This run uses the ASAP7 PDK with modified .lib files. The gates' delay, capacitance and power values were changed, so the results differ from those of the original ASAP7. The other PDK files (.lef, .gds, wire RC) are unchanged.

--- config.mk ---
export PLATFORM = asap7
export DESIGN_NAME = mem_wb_pipe_reg
export DESIGN_NICKNAME = d
export VERILOG_FILES = /design/src/rtl/mem_wb_pipe_reg.sv
export SDC_FILE = /design/constraint.sdc
export NUM_CORES = 1
export LEC_CHECK = 0
export ABC_AREA = 0
export CAP_MARGIN = 10
export CORE_UTILIZATION = 57
export CORNER = TC
export CTS_CLUSTER_DIAMETER = 30
export DETAILED_ROUTE_END_ITERATION = 6
export DONT_BUFFER_PORTS = 1
export GPL_ROUTABILITY_DRIVEN = 0
export GPL_TIMING_DRIVEN = 0
export PLACE_DENSITY = 0.78
export SETUP_SLACK_MARGIN = 50.0
export SLEW_MARGIN = 5
export SYNTH_ARGS = -nofsm -noshare
export SYNTH_HDL_FRONTEND = slang
export SYNTH_SLANG_ARGS = --single-unit
export TC_NLDM_LIB_FILES = /design/modified/asap7sc7p5t_AO_RVT_TT_nldm_211120.lib /design/modified/asap7sc7p5t_INVBUF_RVT_TT_nldm_220122.lib /design/modified/asap7sc7p5t_OA_RVT_TT_nldm_211120.lib /design/modified/asap7sc7p5t_SIMPLE_RVT_TT_nldm_211120.lib /design/modified/asap7sc7p5t_SEQ_RVT_TT_nldm_220123.lib
--- constraint.sdc ---
# times in ps, capacitances in fF
create_clock -name clk -period 234 [get_ports clk]
set_input_delay 23.4 -clock clk [delete_from_list [all_inputs] [get_ports clk]]
set_output_delay 23.4 -clock clk [all_outputs]
set_load 3 [all_outputs]
--- src/rtl/mem_wb_pipe_reg.sv ---
// mem_wb_pipe_reg
// ---------------------------------------------------------------------------
// MEM/WB pipeline register. It holds one instruction between the memory stage
// and the write-back stage and exchanges entries with both stages through a
// valid/ready handshake. It also selects the final write-back value and counts
// back-pressure cycles.
//
// Build option:
//   MEM_WB_SKID_EN  defined     -> two-entry buffer (main + skid register).
//                                  in_ready comes straight from the skid
//                                  valid flop.
//                   not defined -> single entry. in_ready = !out_valid |
//                                  out_ready.
//
// Parameters: DATA_W (data/PC width), RD_W (register index width),
//             CNT_W (stall counter width)
//
// Ports:
//   clk, rst            rising-edge clock, synchronous active-high reset
//   flush               squash every held entry
//   in_valid/in_ready   MEM-side handshake
//   rd, read_data, alu_result, pc, reg_write, mem_to_reg
//                       incoming entry payload
//   out_valid/out_ready WB-side handshake
//   rd_out, read_out, alu_out, pc_out, mem_to_reg_out
//                       payload of the main register
//   reg_write_out       stored reg_write qualified by out_valid
//   wb_data             load data or ALU result, selected by mem_to_reg_out
//   stall_cnt           saturating count of out_valid & !out_ready cycles
// ---------------------------------------------------------------------------
module mem_wb_pipe_reg #(
  parameter int DATA_W = 32,
  parameter int RD_W   = 5,
  parameter int CNT_W  = 16
) (
  input  logic              clk,
  input  logic              rst,
  input  logic              flush,
  input  logic              in_valid,
  output logic              in_ready,
  input  logic [RD_W-1:0]   rd,
  input  logic [DATA_W-1:0] read_data,
  input  logic [DATA_W-1:0] alu_result,
  input  logic [DATA_W-1:0] pc,
  input  logic              reg_write,
  input  logic              mem_to_reg,
  output logic              out_valid,
  input  logic              out_ready,
  output logic [RD_W-1:0]   rd_out,
  output logic [DATA_W-1:0] read_out,
  output logic [DATA_W-1:0] alu_out,
  output logic [DATA_W-1:0] pc_out,
  output logic              reg_write_out,
  output logic              mem_to_reg_out,
  output logic [DATA_W-1:0] wb_data,
  output logic [CNT_W-1:0]  stall_cnt
);

  typedef struct packed {
    logic [RD_W-1:0]   rd;
    logic [DATA_W-1:0] rdata;
    logic [DATA_W-1:0] alu;
    logic [DATA_W-1:0] pc;
    logic              rw;
    logic              m2r;
  } entry_t;

  // Counter increment that sticks at the all-ones value.
  function automatic logic [CNT_W-1:0] sat_inc(input logic [CNT_W-1:0] v);
    return (&v) ? v : v + CNT_W'(1);
  endfunction

  entry_t           in_ent;
  entry_t           main_q, main_d;
  logic             main_vld_q, main_vld_d;
  logic [CNT_W-1:0] stall_q, stall_d;
  logic             accept;
  logic             xfer;

  assign in_ent = {rd, read_data, alu_result, pc, reg_write, mem_to_reg};

`ifdef MEM_WB_SKID_EN
  entry_t skid_q, skid_d;
  logic   skid_vld_q, skid_vld_d;

  // Driven only by the skid flop (and rst), so the MEM stage never sees a
  // combinational path from out_ready.
  assign in_ready = !skid_vld_q && !rst;
`else
  assign in_ready = (!main_vld_q || out_ready) && !rst;
`endif

  assign accept = in_valid && in_ready && !flush && !rst;
  assign xfer   = main_vld_q && out_ready;

  always_comb begin
    main_d     = main_q;
    main_vld_d = main_vld_q;
`ifdef MEM_WB_SKID_EN
    skid_d     = skid_q;
    skid_vld_d = skid_vld_q;
`endif
    stall_d    = stall_q;

    if (main_vld_q && !out_ready && !flush) begin
      stall_d = sat_inc(stall_q);
    end

    // Flush drops the valid bits only. Payload flops keep their contents.
    if (flush) begin
      main_vld_d = 1'b0;
`ifdef MEM_WB_SKID_EN
      skid_vld_d = 1'b0;
`endif
    end else begin
`ifdef MEM_WB_SKID_EN
      if (skid_vld_q) begin
        // Buffer full: in_ready is low, so only the skid-to-main move is possible.
        if (xfer) begin
          main_d     = skid_q;
          skid_vld_d = 1'b0;
        end
      end else if (accept) begin
        if (!main_vld_q || xfer) begin
          main_d     = in_ent;
          main_vld_d = 1'b1;
        end else begin
          skid_d     = in_ent;
          skid_vld_d = 1'b1;
        end
      end else if (xfer) begin
        main_vld_d = 1'b0;
      end
`else
      if (accept) begin
        main_d     = in_ent;
        main_vld_d = 1'b1;
      end else if (xfer) begin
        main_vld_d = 1'b0;
      end
`endif
    end
  end

  // ---- register stage: main (and skid) entry, stall counter ----
  always_ff @(posedge clk) begin
    if (rst) begin
      main_q     <= '0;
      main_vld_q <= 1'b0;
      stall_q    <= '0;
`ifdef MEM_WB_SKID_EN
      skid_q     <= '0;
      skid_vld_q <= 1'b0;
`endif
    end else begin
      main_q     <= main_d;
      main_vld_q <= main_vld_d;
      stall_q    <= stall_d;
`ifdef MEM_WB_SKID_EN
      skid_q     <= skid_d;
      skid_vld_q <= skid_vld_d;
`endif
    end
  end

  assign out_valid      = main_vld_q;
  assign rd_out         = main_q.rd;
  assign read_out       = main_q.rdata;
  assign alu_out        = main_q.alu;
  assign pc_out         = main_q.pc;
  assign mem_to_reg_out = main_q.m2r;
  // The stored reg_write may be stale after a flush, so qualify it with valid.
  assign reg_write_out  = main_vld_q && main_q.rw;
  assign wb_data        = main_q.m2r ? main_q.rdata : main_q.alu;
  assign stall_cnt      = stall_q;

endmodule

--- asap7_excerpts/config.mk ---
# Some lines of asap7/config.mk
# A value set with ?= is a default, which the design's own settings replace.
export DONT_USE_CELLS          = *x1p*_ASAP7* *xp*_ASAP7*
export DONT_USE_CELLS          += SDF* ICG*
export MIN_ROUTING_LAYER       ?= M2
export MIN_CLK_ROUTING_LAYER   ?= M4
export MAX_ROUTING_LAYER       ?= M7
--- asap7_excerpts/tech.lef ---
# Some lines of asap7/lef/asap7_tech_1x_201209.lef
LAYER M1
  TYPE ROUTING ;
  DIRECTION VERTICAL ;
  PITCH 0.036 ;
  WIDTH 0.018 ;
END M1
LAYER M2
  TYPE ROUTING ;
  DIRECTION HORIZONTAL ;
  WIDTH 0.018 ;
  PITCH 0.045 0.036 ;
END M2
LAYER M3
  TYPE ROUTING ;
  DIRECTION VERTICAL ;
  PITCH 0.036 ;
  WIDTH 0.018 ;
END M3
LAYER M4
  TYPE ROUTING ;
  DIRECTION HORIZONTAL ;
  PITCH 0.048 ;
  WIDTH 0.024 ;
END M4
LAYER M5
  TYPE ROUTING ;
  DIRECTION VERTICAL ;
  PITCH 0.048 ;
  WIDTH 0.024 ;
END M5
LAYER M6
  TYPE ROUTING ;
  DIRECTION HORIZONTAL ;
  PITCH 0.064 ;
  WIDTH 0.032 ;
END M6
LAYER M7
  TYPE ROUTING ;
  DIRECTION VERTICAL ;
  PITCH 0.064 ;
  WIDTH 0.032 ;
  TYPE ROUTING ;
  DIRECTION VERTICAL ;
END M7
# Some lines of asap7/lef/asap7sc7p5t_28_R_1x_220121a.lef
SITE asap7sc7p5t
  CLASS CORE ;
  SIZE 0.054 BY 0.270 ;
END asap7sc7p5t
--- asap7_excerpts/setRC.tcl ---
# Some lines of asap7/setRC.tcl
# Resistance in kohm and capacitance in fF, per um of wire. Final timing uses extracted values instead.
set_layer_rc -layer M2 -resistance 4.62311E-02 -capacitance 1.84542E-01
set_layer_rc -layer M3 -resistance 3.63251E-02 -capacitance 1.53955E-01
set_layer_rc -layer M4 -resistance 2.03083E-02 -capacitance 1.89434E-01
set_layer_rc -layer M5 -resistance 1.93005E-02 -capacitance 1.71593E-01
set_layer_rc -layer M6 -resistance 1.18619E-02 -capacitance 1.76146E-01
set_layer_rc -layer M7 -resistance 1.25311E-02 -capacitance 1.47030E-01
set_wire_rc -signal -resistance 3.23151E-02 -capacitance 1.73323E-01
set_wire_rc -clock -resistance 5.13971E-02 -capacitance 1.44549E-01
--- asap7_excerpts/modified/cells.lib ---
/* modified .lib: these are not the original PDK's values */
/* Excerpt of the modified library that the flow read. It holds, for a selection of cell families,
   the type with the most instances after synthesis of the first run. Some cells of the worst setup
   path after synthesis of the first run are included. Some of that path's arcs have their delay
   table, with only the index points near the path's slews and loads. Further tables are examples,
   with their first few index points only. Units and nominal conditions, the same in each file, are
   given once. Everything else is left out. */
/* /design/modified/asap7sc7p5t_AO_RVT_TT_nldm_211120.lib (modified) */
library (asap7sc7p5t_AO_RVT_TT_nldm_211120) {
  delay_model : table_lookup;
  capacitive_load_unit (1,ff);
  leakage_power_unit : "1pW";
  time_unit : "1ps";
  voltage_unit : "1V";
  nom_voltage : 0.7;
  lu_table_template (delay_template_7x7_x1) {
    variable_1 : input_net_transition;
    variable_2 : total_output_net_capacitance;
  }
  cell (AO21x1_ASAP7_75t_R) {
    area : 0.08748;
    leakage_power () {
      value : 75.2265;
    }
    pin (Y) {
      direction : output;
      function : "(A1 * A2) + (B)";
      timing () {
        related_pin : "A1";
        timing_sense : positive_unate;
        timing_type : combinational;
        cell_rise (delay_template_7x7_x1) {
          index_1 ("5, 10, 20");
          index_2 ("0.72, 1.44");
          values ( \
            "15.9871, 19.1249", \
            "17.0494, 20.1857", \
            "19.0007, 22.1403" \
          );
        }
      }
    }
    pin (A1) {
      direction : input;
      capacitance : 0.472621;
    }
    pin (A2) {
      direction : input;
      capacitance : 0.484517;
    }
    pin (B) {
      direction : input;
      capacitance : 0.485126;
    }
  }
}
/* /design/modified/asap7sc7p5t_INVBUF_RVT_TT_nldm_220122.lib (modified) */
library (asap7sc7p5t_INVBUF_RVT_TT_nldm_211120) {
  lu_table_template (delay_template_7x7_x1) {
    variable_1 : input_net_transition;
    variable_2 : total_output_net_capacitance;
  }
  power_lut_template (power_template_7x7_x1) {
    variable_1 : input_transition_time;
    variable_2 : total_output_net_capacitance;
  }
  cell (BUFx12f_ASAP7_75t_R) {
    area : 0.26244;
    pin (Y) {
      direction : output;
      function : "A";
      timing () {
        related_pin : "A";
        timing_sense : positive_unate;
        timing_type : combinational;
        cell_fall (delay_template_7x7_x1) {
          index_1 ("20, 40");
          index_2 ("5.76, 11.52, 23.04");
          values ( \
            "18.5953, 20.6234, 24.0029", \
            "23.7264, 25.8214, 29.2943" \
          );
        }
      }
    }
    pin (A) {
      direction : input;
      capacitance : 1.80402;
    }
  }
  cell (BUFx2_ASAP7_75t_R) {
    area : 0.0729;
    leakage_power () {
      value : 133.697;
    }
    pin (Y) {
      direction : output;
      function : "A";
      internal_power () {
        related_pin : "A";
        rise_power (power_template_7x7_x1) {
          index_1 ("5, 10, 20");
          index_2 ("1.44, 2.88, 5.76");
          values ( \
            "0.130345, 0.136578, 0.142207", \
            "0.127611, 0.133327, 0.139701", \
            "0.121921, 0.12557, 0.129662" \
          );
        }
      }
    }
    pin (A) {
      direction : input;
      capacitance : 0.411395;
    }
  }
  cell (INVx1_ASAP7_75t_R) {
    area : 0.04374;
    leakage_power () {
      value : 61.3906;
    }
    pin (Y) {
      direction : output;
      function : "!A";
      timing () {
        related_pin : "A";
        timing_sense : negative_unate;
        timing_type : combinational;
        cell_rise (delay_template_7x7_x1) {
          index_1 ("5, 10");
          index_2 ("0.72, 1.44, 2.88");
          values ( \
            "8.28858, 11.8095, 18.6906", \
            "10.4392, 13.9391, 20.7755" \
          );
        }
      }
    }
    pin (A) {
      direction : input;
      capacitance : 0.440149;
    }
  }
}
/* /design/modified/asap7sc7p5t_OA_RVT_TT_nldm_211120.lib (modified) */
library (asap7sc7p5t_OA_RVT_TT_nldm_211120) {
  lu_table_template (delay_template_7x7_x1) {
    variable_1 : input_net_transition;
    variable_2 : total_output_net_capacitance;
  }
  power_lut_template (power_template_7x7_x1) {
    variable_1 : input_transition_time;
    variable_2 : total_output_net_capacitance;
  }
  cell (OA211x2_ASAP7_75t_R) {
    area : 0.11664;
    leakage_power () {
      value : 141.017;
    }
    pin (Y) {
      direction : output;
      function : "(A1 * B * C) + (A2 * B * C)";
      timing () {
        related_pin : "A1";
        timing_sense : positive_unate;
        timing_type : combinational;
        cell_rise (delay_template_7x7_x1) {
          index_1 ("5, 10, 20");
          index_2 ("1.44, 2.88");
          values ( \
            "19.5369, 22.6461", \
            "20.5833, 23.6964", \
            "22.8818, 25.9837" \
          );
        }
      }
      internal_power () {
        related_pin : "C";
        when : "(!A1 * A2 * B)";
        rise_power (power_template_7x7_x1) {
          index_1 ("5, 10");
          index_2 ("1.44, 2.88");
          values ( \
            "0.142312, 0.146986", \
            "0.140821, 0.145601" \
          );
        }
      }
    }
    pin (A1) {
      direction : input;
      capacitance : 0.395355;
    }
    pin (A2) {
      direction : input;
      capacitance : 0.418695;
    }
    pin (B) {
      direction : input;
      capacitance : 0.318988;
    }
    pin (C) {
      direction : input;
      capacitance : 0.327608;
    }
  }
}
/* /design/modified/asap7sc7p5t_SIMPLE_RVT_TT_nldm_211120.lib (modified) */
library (asap7sc7p5t_SIMPLE_RVT_TT_nldm_211120) {
  lu_table_template (delay_template_7x7_x1) {
    variable_1 : input_net_transition;
    variable_2 : total_output_net_capacitance;
  }
  cell (AND3x1_ASAP7_75t_R) {
    area : 0.08748;
    leakage_power () {
      value : 66.5016;
    }
    pin (Y) {
      direction : output;
      function : "(A * B * C)";
    }
    pin (A) {
      direction : input;
      capacitance : 0.589755;
    }
    pin (B) {
      direction : input;
      capacitance : 0.553015;
    }
    pin (C) {
      direction : input;
      capacitance : 0.55229;
    }
  }
  cell (AND3x2_ASAP7_75t_R) {
    area : 0.10206;
    pin (Y) {
      direction : output;
      function : "(A * B * C)";
      timing () {
        related_pin : "B";
        timing_sense : positive_unate;
        timing_type : combinational;
        cell_rise (delay_template_7x7_x1) {
          index_1 ("10, 20");
          index_2 ("1.44, 2.88");
          values ( \
            "31.0937, 35.6208", \
            "33.5773, 38.0853" \
          );
        }
      }
    }
    pin (A) {
      direction : input;
      capacitance : 0.590458;
    }
    pin (B) {
      direction : input;
      capacitance : 0.550805;
    }
    pin (C) {
      direction : input;
      capacitance : 0.584114;
    }
  }
  cell (NAND2x1_ASAP7_75t_R) {
    area : 0.08748;
    leakage_power () {
      value : 96.7096;
    }
    pin (Y) {
      direction : output;
      function : "(!A) + (!B)";
      timing () {
        related_pin : "A";
        timing_sense : negative_unate;
        timing_type : combinational;
        cell_rise (delay_template_7x7_x1) {
          index_1 ("5, 10");
          index_2 ("0.72, 1.44, 2.88");
          values ( \
            "14.1129, 18.1442, 26.007", \
            "16.4458, 20.6094, 28.446" \
          );
        }
      }
    }
    pin (A) {
      direction : input;
      capacitance : 0.673324;
    }
    pin (B) {
      direction : input;
      capacitance : 0.673425;
    }
  }
  cell (NOR2x1_ASAP7_75t_R) {
    area : 0.08748;
    leakage_power () {
      value : 55.8027;
    }
    pin (Y) {
      direction : output;
      function : "(!A * !B)";
      timing () {
        related_pin : "A";
        timing_sense : negative_unate;
        timing_type : combinational;
        cell_rise (delay_template_7x7_x1) {
          index_1 ("5, 10");
          index_2 ("0.72, 1.44");
          values ( \
            "7.88173, 10.2644", \
            "9.15863, 11.5601" \
          );
        }
      }
    }
    pin (A) {
      direction : input;
      capacitance : 0.680925;
    }
    pin (B) {
      direction : input;
      capacitance : 0.691682;
    }
  }
  cell (OR4x1_ASAP7_75t_R) {
    area : 0.10206;
    leakage_power () {
      value : 95.0448;
    }
    pin (Y) {
      direction : output;
      function : "(A) + (B) + (C) + (D)";
      timing () {
        related_pin : "B";
        timing_sense : positive_unate;
        timing_type : combinational;
        cell_fall (delay_template_7x7_x1) {
          index_1 ("20, 40, 80");
          index_2 ("2.88, 5.76");
          values ( \
            "39.5229, 48.58", \
            "43.3501, 52.3972", \
            "49.6015, 58.902" \
          );
        }
      }
    }
    pin (A) {
      direction : input;
      capacitance : 0.435208;
    }
    pin (B) {
      direction : input;
      capacitance : 0.402854;
    }
    pin (C) {
      direction : input;
      capacitance : 0.399877;
    }
    pin (D) {
      direction : input;
      capacitance : 0.414079;
    }
  }
}
/* /design/modified/asap7sc7p5t_SEQ_RVT_TT_nldm_220123.lib (modified) */
library (asap7sc7p5t_SEQ_RVT_TT_nldm_220123) {
  lu_table_template (delay_template_7x7) {
    variable_1 : input_net_transition;
    variable_2 : total_output_net_capacitance;
  }
  power_lut_template (passive_power_template_7x1) {
    variable_1 : input_transition_time;
  }
  cell (DFFHQNx1_ASAP7_75t_R) {
    area : 0.2916;
    leakage_power () {
      value : 266.495;
    }
    pin (QN) {
      direction : output;
      function : "IQN";
      timing () {
        related_pin : "CLK";
        timing_sense : non_unate;
        timing_type : rising_edge;
        cell_fall (delay_template_7x7) {
          index_1 ("5, 10");
          index_2 ("1.44, 2.88, 5.76, 11.52");
          values ( \
            "56.7046, 66.0183, 79.9357, 103.043", \
            "58.6505, 67.9651, 81.883, 104.985" \
          );
        }
      }
    }
    pin (CLK) {
      direction : input;
      capacitance : 0.313326;
      internal_power () {
        when : "(!D * !QN)";
        fall_power (passive_power_template_7x1) {
          index_1 ("5, 10, 20");
          values ( \
            "0.327087, 0.325131, 0.321768" \
          );
        }
      }
    }
    pin (D) {
      direction : input;
      capacitance : 0.368823;
    }
    ff (IQN,IQNN) {
      clocked_on : "CLK";
      next_state : "!D";
    }
  }
}
The following results are with the modified .lib, not the original.
The excerpt's cells in the synthesized netlist of the first run:

Cells by type
* BUFx2: count 247, total area 18.006 um^2
* NAND2x1: count 138, total area 12.072 um^2
* INVx1: count 125, total area 5.468 um^2
* DFFHQNx1: count 120, total area 34.992 um^2
* OA211x2: count 109, total area 12.714 um^2
* AO21x1: count 7, total area 0.612 um^2
* NOR2x1: count 7, total area 0.612 um^2
* OR4x1: count 6, total area 0.612 um^2
* AND3x1: count 4, total area 0.350 um^2
* AND3x2: count 3, total area 0.306 um^2
* BUFx12f: count 1, total area 0.262 um^2
* types not in the excerpt (15): count 69, total area 7.494 um^2
* all cells: count 836, total area 93.502 um^2

Worst setup path after synthesis of the first run, arc by arc:

Ideal clock, no wire load.

* kind: reg-to-reg
* clock arrival at the launching flip-flop: 0.0 ps

Arc by arc
* DFFHQNx1: pins CLK->QN, edge in and out rise->fall, input slew 0.0 ps, fanout 5, output load 2.89 fF, arc delay 64.1 ps, arrival at the output 64.1 ps
* OR4x1: pins B->Y, edge in and out fall->fall, input slew 39.2 ps, fanout 5, output load 3.35 fF, arc delay 44.7 ps, arrival at the output 108.8 ps
* OR4x2: pins C->Y, edge in and out fall->fall, input slew 26.1 ps, fanout 5, output load 3.90 fF, arc delay 46.2 ps, arrival at the output 155.0 ps
* BUFx12f: pins A->Y, edge in and out fall->fall, input slew 21.5 ps, fanout 10, output load 6.62 fF, arc delay 19.3 ps, arrival at the output 174.3 ps
* NAND2x1: pins A->Y, edge in and out fall->rise, input slew 8.0 ps, fanout 1, output load 0.55 fF, arc delay 14.5 ps, arrival at the output 188.8 ps
* AND3x2: pins B->Y, edge in and out rise->rise, input slew 16.2 ps, fanout 1, output load 0.37 fF, arc delay 29.3 ps, arrival at the output 218.1 ps

* arrival: 218.1 ps
* data required time: 211.5 ps
* slack: -6.6 ps

The following results are with the modified .lib, not the original.
==> impl_results.md, run 1 <==
- Netlist cell types: 26
- DP Wirelength: 1647 µm
- Post-synthesis cell count: 836
- Synth Net Count: 944
- Port bufs: 0
- Synth warnings: 1
- Post-synthesis sequential area ratio: 37.42%
- Area leader, netlist: DFFHQNx1
- Clock sink total: 120
- # H-tree levels: 4
- Std cell rows: 47
- Synth async-reset ratio: 0%
- Initial Util: 57.82%
- Pin count of the biggest net entering global routing: 17
- # IOs: 261
- Die width: 14.81 µm
- CTS Buffer Depth: 2
- Post-synth top area share: 37.42%
- Top post-synthesis cells by area: DFFHQNx1 (37%), BUFx2 (19%), OA211x2 (14%)
- Crit. endpoint post-GRT repair: wb_data[13]
- Primary FF master, synth: DFFHQNx1
- Die Y: 14.81 µm
- First Error: [ERROR DPL-0033] detailed placement checks failed during check placement.
- Syn_area_per_cell: 0.1118 µm²
- CTS Buf Count: 17
- Status: aborted with a tool error
- Mapped Area: 93.50 µm²
- Clock Tree Root: BUFx4
- Worst endpoint type: top-level output
- #FFs+latches synth: 120
- Failed at: 5_1_grt
[repair_timing]
item,CTS
setup endpoints to repair,235
endpoints found under the hold margin,109
setup buffers,90
gates resized for setup,179
gates cloned,11
pin swaps,24
hold buffers,212
[logic make-up after synthesis]
logic type / synth area share, %
flip-flops: 37.42
buffers and inverters: 26.20
AO/OA/AOI/OAI: 19.62
AND/OR/NAND/NOR: 16.76
[metrics by stage]
stage / std cells / cell area [µm²] / TNS (ps) / utilization [%] / setup slack (ps)
after floorplan: 836 / 100.8 / -11.05 / - / -3.859
after global placement: 930 / 103.5 / -473.3 / 64.03 / -14.08
after detailed placement: 930 / 103.5 / -593.5 / 64.03 / -18.23
after CTS: 1275 / 140.8 / 0 / 87.04 / 0.9517
[synth_stat cells (2+ instances only)]
library cell and count:
AO21x1 7, BUFx2 247, AND3x1 4, NOR3x1 3
AND3x2 3, DFFHQNx1 120, BUFx3 7, AOI211x1 2
OR4x1 6, OR3x1 6, NOR2x1 7, INVx1 125
NAND2x1 138, OA211x2 109, OAI21x1 6, OA21x2 35
AOI21x1 2
==> inputs of run 2 (changes only) <==
CORE_UTILIZATION = 40   (was 57)
CTS_CLUSTER_DIAMETER = not set   (was 30)
PLACE_DENSITY = not set   (was 0.78)
PLACE_DENSITY_LB_ADDON = 0.15   (was not set)
SETUP_SLACK_MARGIN = not set   (was 50.0)
clock period = 300 ps   (was 234 ps; I/O delays follow)
The following results are with the modified .lib, not the original.
==> run 2 against run 1 <==
  * The run now ends clean
  * Synthesized area unchanged
  * Synthesized cell count unchanged
==> impl_results.md, run 2 <==
- Initial DRT Pass Iterations: 4
- Clock Tree Root: BUFx4
- DP Wirelength: 1701 µm (+3.3%)
- Utilization after layout: 51.15%
- Setup violators final: 0
- Fmax achieved: 3.550 GHz
- Gr ovfl total: 0
- VDD IR max: 2.598 mV
- Setup bufs post-CTS: 0 (-100%)
- Maximum Capacitance Violations: 0
- Post-synth top area share: 37.42% (unchanged)
- CP dominant cell by count: BUFx3
- First-pass GRT wire length: 3425 µm
- Critical-path top delay cell: DFFHQNx1
- Area of the core: 230.2 µm²
- Final min period: 281.7 ps
- Proportion of layout cells with a drive suffix above 1: 59.79%
- DR WL/cell: 1.969 µm
- Final Slew Violations: 0
- Slew headroom: 80.29%
- Via density: 6.129
- CTS Buf Count: 17 (unchanged)
- Pwr/cell area: 8294 nW/µm²
- Initial Util: 40.61% (-17 points)
- Pin slew with the least headroom to its limit: 63.08 ps
- Nets@finish: 1162
- #FFs+latches synth: 120 (unchanged)
- Status: completed
- Most frequent cells after synthesis: BUFx2 (247), NAND2x1 (138), INVx1 (125)
- Clock sink total: 120 (unchanged)
- Die width: 17.29 µm (+17%)
- Setup_tns: 0 ps
- CP arrival: 331 ps
- Worst Path Required: 349 ps
- Hold slack: 3.375 ps
- Vias: 7226
- Startpoint types: register
- CTS clk-pin slew, worst paths: 11 ps
- # H-tree levels: 4 (unchanged)
- CP Max Fanout: 10
- Port bufs: 0 (unchanged)
- Area delta synth->final: 25.95%
- Mapped Area: 93.50 µm² (unchanged)
- ANT nets after route: 0
- Post-CTS sizing: 0 (-100%)
- Final Instance Count excl. Fillers: 1179
- CTS Buffer Depth: 2 (unchanged)
- Post-synthesis cell count: 836 (unchanged)
- Worst-Skew Late Latency: 63 ps
- Area of the multi-input gates: 34.02 µm²
- Syn_area_per_cell: 0.1118 µm² (unchanged)
- Most frequent cells in the layout: BUFx2 (446), NAND2x1 (138), INVx1 (125), DFFHQNx1 (120), OA211x2 (109)
- Full die area: 298.9 µm²
- Max stage delay on crit path: 68 ps
- Total power: 0.9768 mW
- Register area: 34.99 µm²
- Worst clock skew: 4.503 ps
- Critical Path End Type: register
- Final instance area: 117.8 µm²
- Top-count cell post-synth: BUFx2
- Synth warnings: 1 (unchanged)
- Slack of the critical path: 18.28 ps
- Pin count of the biggest net entering global routing: 17
- Placed cells: 948 (+1.9%)
- Worst hold path class: in -> reg
- Commonest non-fill, non-tap cell in the layout: BUFx2
- Hold Fails Final Rpt: 0
- Routed WL: 2322 µm
- Die Y: 17.29 µm (+17%)
- Top post-synthesis cells by area: DFFHQNx1 (37%), BUFx2 (19%), OA211x2 (14%)
- Synth Net Count: 944 (unchanged)
- Post-place setup slack: 29.28 ps (+47.51 ps)
- Post-synthesis sequential area ratio: 37.42% (unchanged)
- Crit path cell chain: NOR2x1 -> OR4x1 -> BUFx3 -> BUFx3 -> BUFx3 -> NAND2x1 -> OA211x2 -> BUFx2 -> BUFx2
- # IOs: 261 (unchanged)
- Leakage power: 121.2 nW
- Synth async-reset ratio: 0% (unchanged)
- Layout filler cell count: 1227
- Vias in the first global route: 6534
- Std cell rows: 56 (+19%)
- Initial drt markers: 96
- Period utilization: 93.91%
- Primary FF master, synth: DFFHQNx1
- Netlist cell types: 26 (unchanged)
- Placed instance area: 96.77 µm² (-6.5%)
- RSZ-0062 raised after global routing: no
- Area leader, netlist: DFFHQNx1
- CP Class: reg -> reg
- CTS Hold Bufs: 149 (-30%)
- N_diodes: 0
- CTS tree: done
- Gr usage total: 9.126%
- DRC: 0
## run 2: cell counts after synthesis
No cell type changed its count.
## run 2: power by group
| group | total, mW | switching (mW) | internal, mW | leakage [nW] |
|---|---|---|---|---|
| clock network | 0.482 | 0.167 | 0.315 | 9.66 |
| logic | 0.192 | 0.0982 | 0.0936 | 80.6 |
| registers | 0.303 | 0.0134 | 0.290 | 30.9 |
| total | 0.977 | 0.278 | 0.698 | 121 |
## run 2: cells by family (layout without fill, tap and decap cells)
kind of cell           count (synthesis)  in the layout  synth area share (%)
and+or+nand+nor                      173            173                 16.76
buffers and inverters                381            612                 26.20
DFF                                  120            120                 37.42
AOI/OAI and AO/OA                    162            162                 19.62
## run 2: worst max-delay path: cells and delay by family, from the launching register on
family                 cells  cell delay [ps]
AND/OR/NAND/NOR            3               74
buffers and inverters      5              100
flip-flops                 1               68
AO/OA/AOI/OAI              1               21
## run 2: cell type report
class	instances	share of cell area, %
sequential	120	29.71
timing repair buffer	199	12.32
multi-input combinational	335	28.88
buffer	256	16.16
clock inverter	7	0.5448
clock buffer	25	4.965
tap	112	2.773
inverter	125	4.643
## run 2: worst paths after layout
path | start | end | slack (ps) | cells past startpoint
worst max-delay path | out_valid$_SDFFE_PP0P_ | alu_out[13]$_SDFFE_PP0P_ | 18 | 9
worst min-delay path | alu_result[28] | alu_out[28]$_SDFFE_PP0P_ | 3 | 3
worst max register to register | out_valid$_SDFFE_PP0P_ | alu_out[13]$_SDFFE_PP0P_ | 18 | 9
worst min register to register | stall_cnt[15]$_SDFFE_PP0P_ | stall_cnt[15]$_SDFFE_PP0P_ | 67 | 1
## run 2: metal layers
metal | track usage, % | wire [µm] | part of all wire (%) | up-vias
M7 | 0 | 0 | 0 | -
M6 | 0 | 0 | 0 | 0
M5 | 3.369 | 123 | 5.3 | 0
M4 | 4.480 | 237 | 10 | 163
M3 | 17.06 | 1058 | 46 | 470
M2 | 20.02 | 903 | 39 | 3704
M1 | - | - | - | 2889
Power figures use the tool's default switching activity.
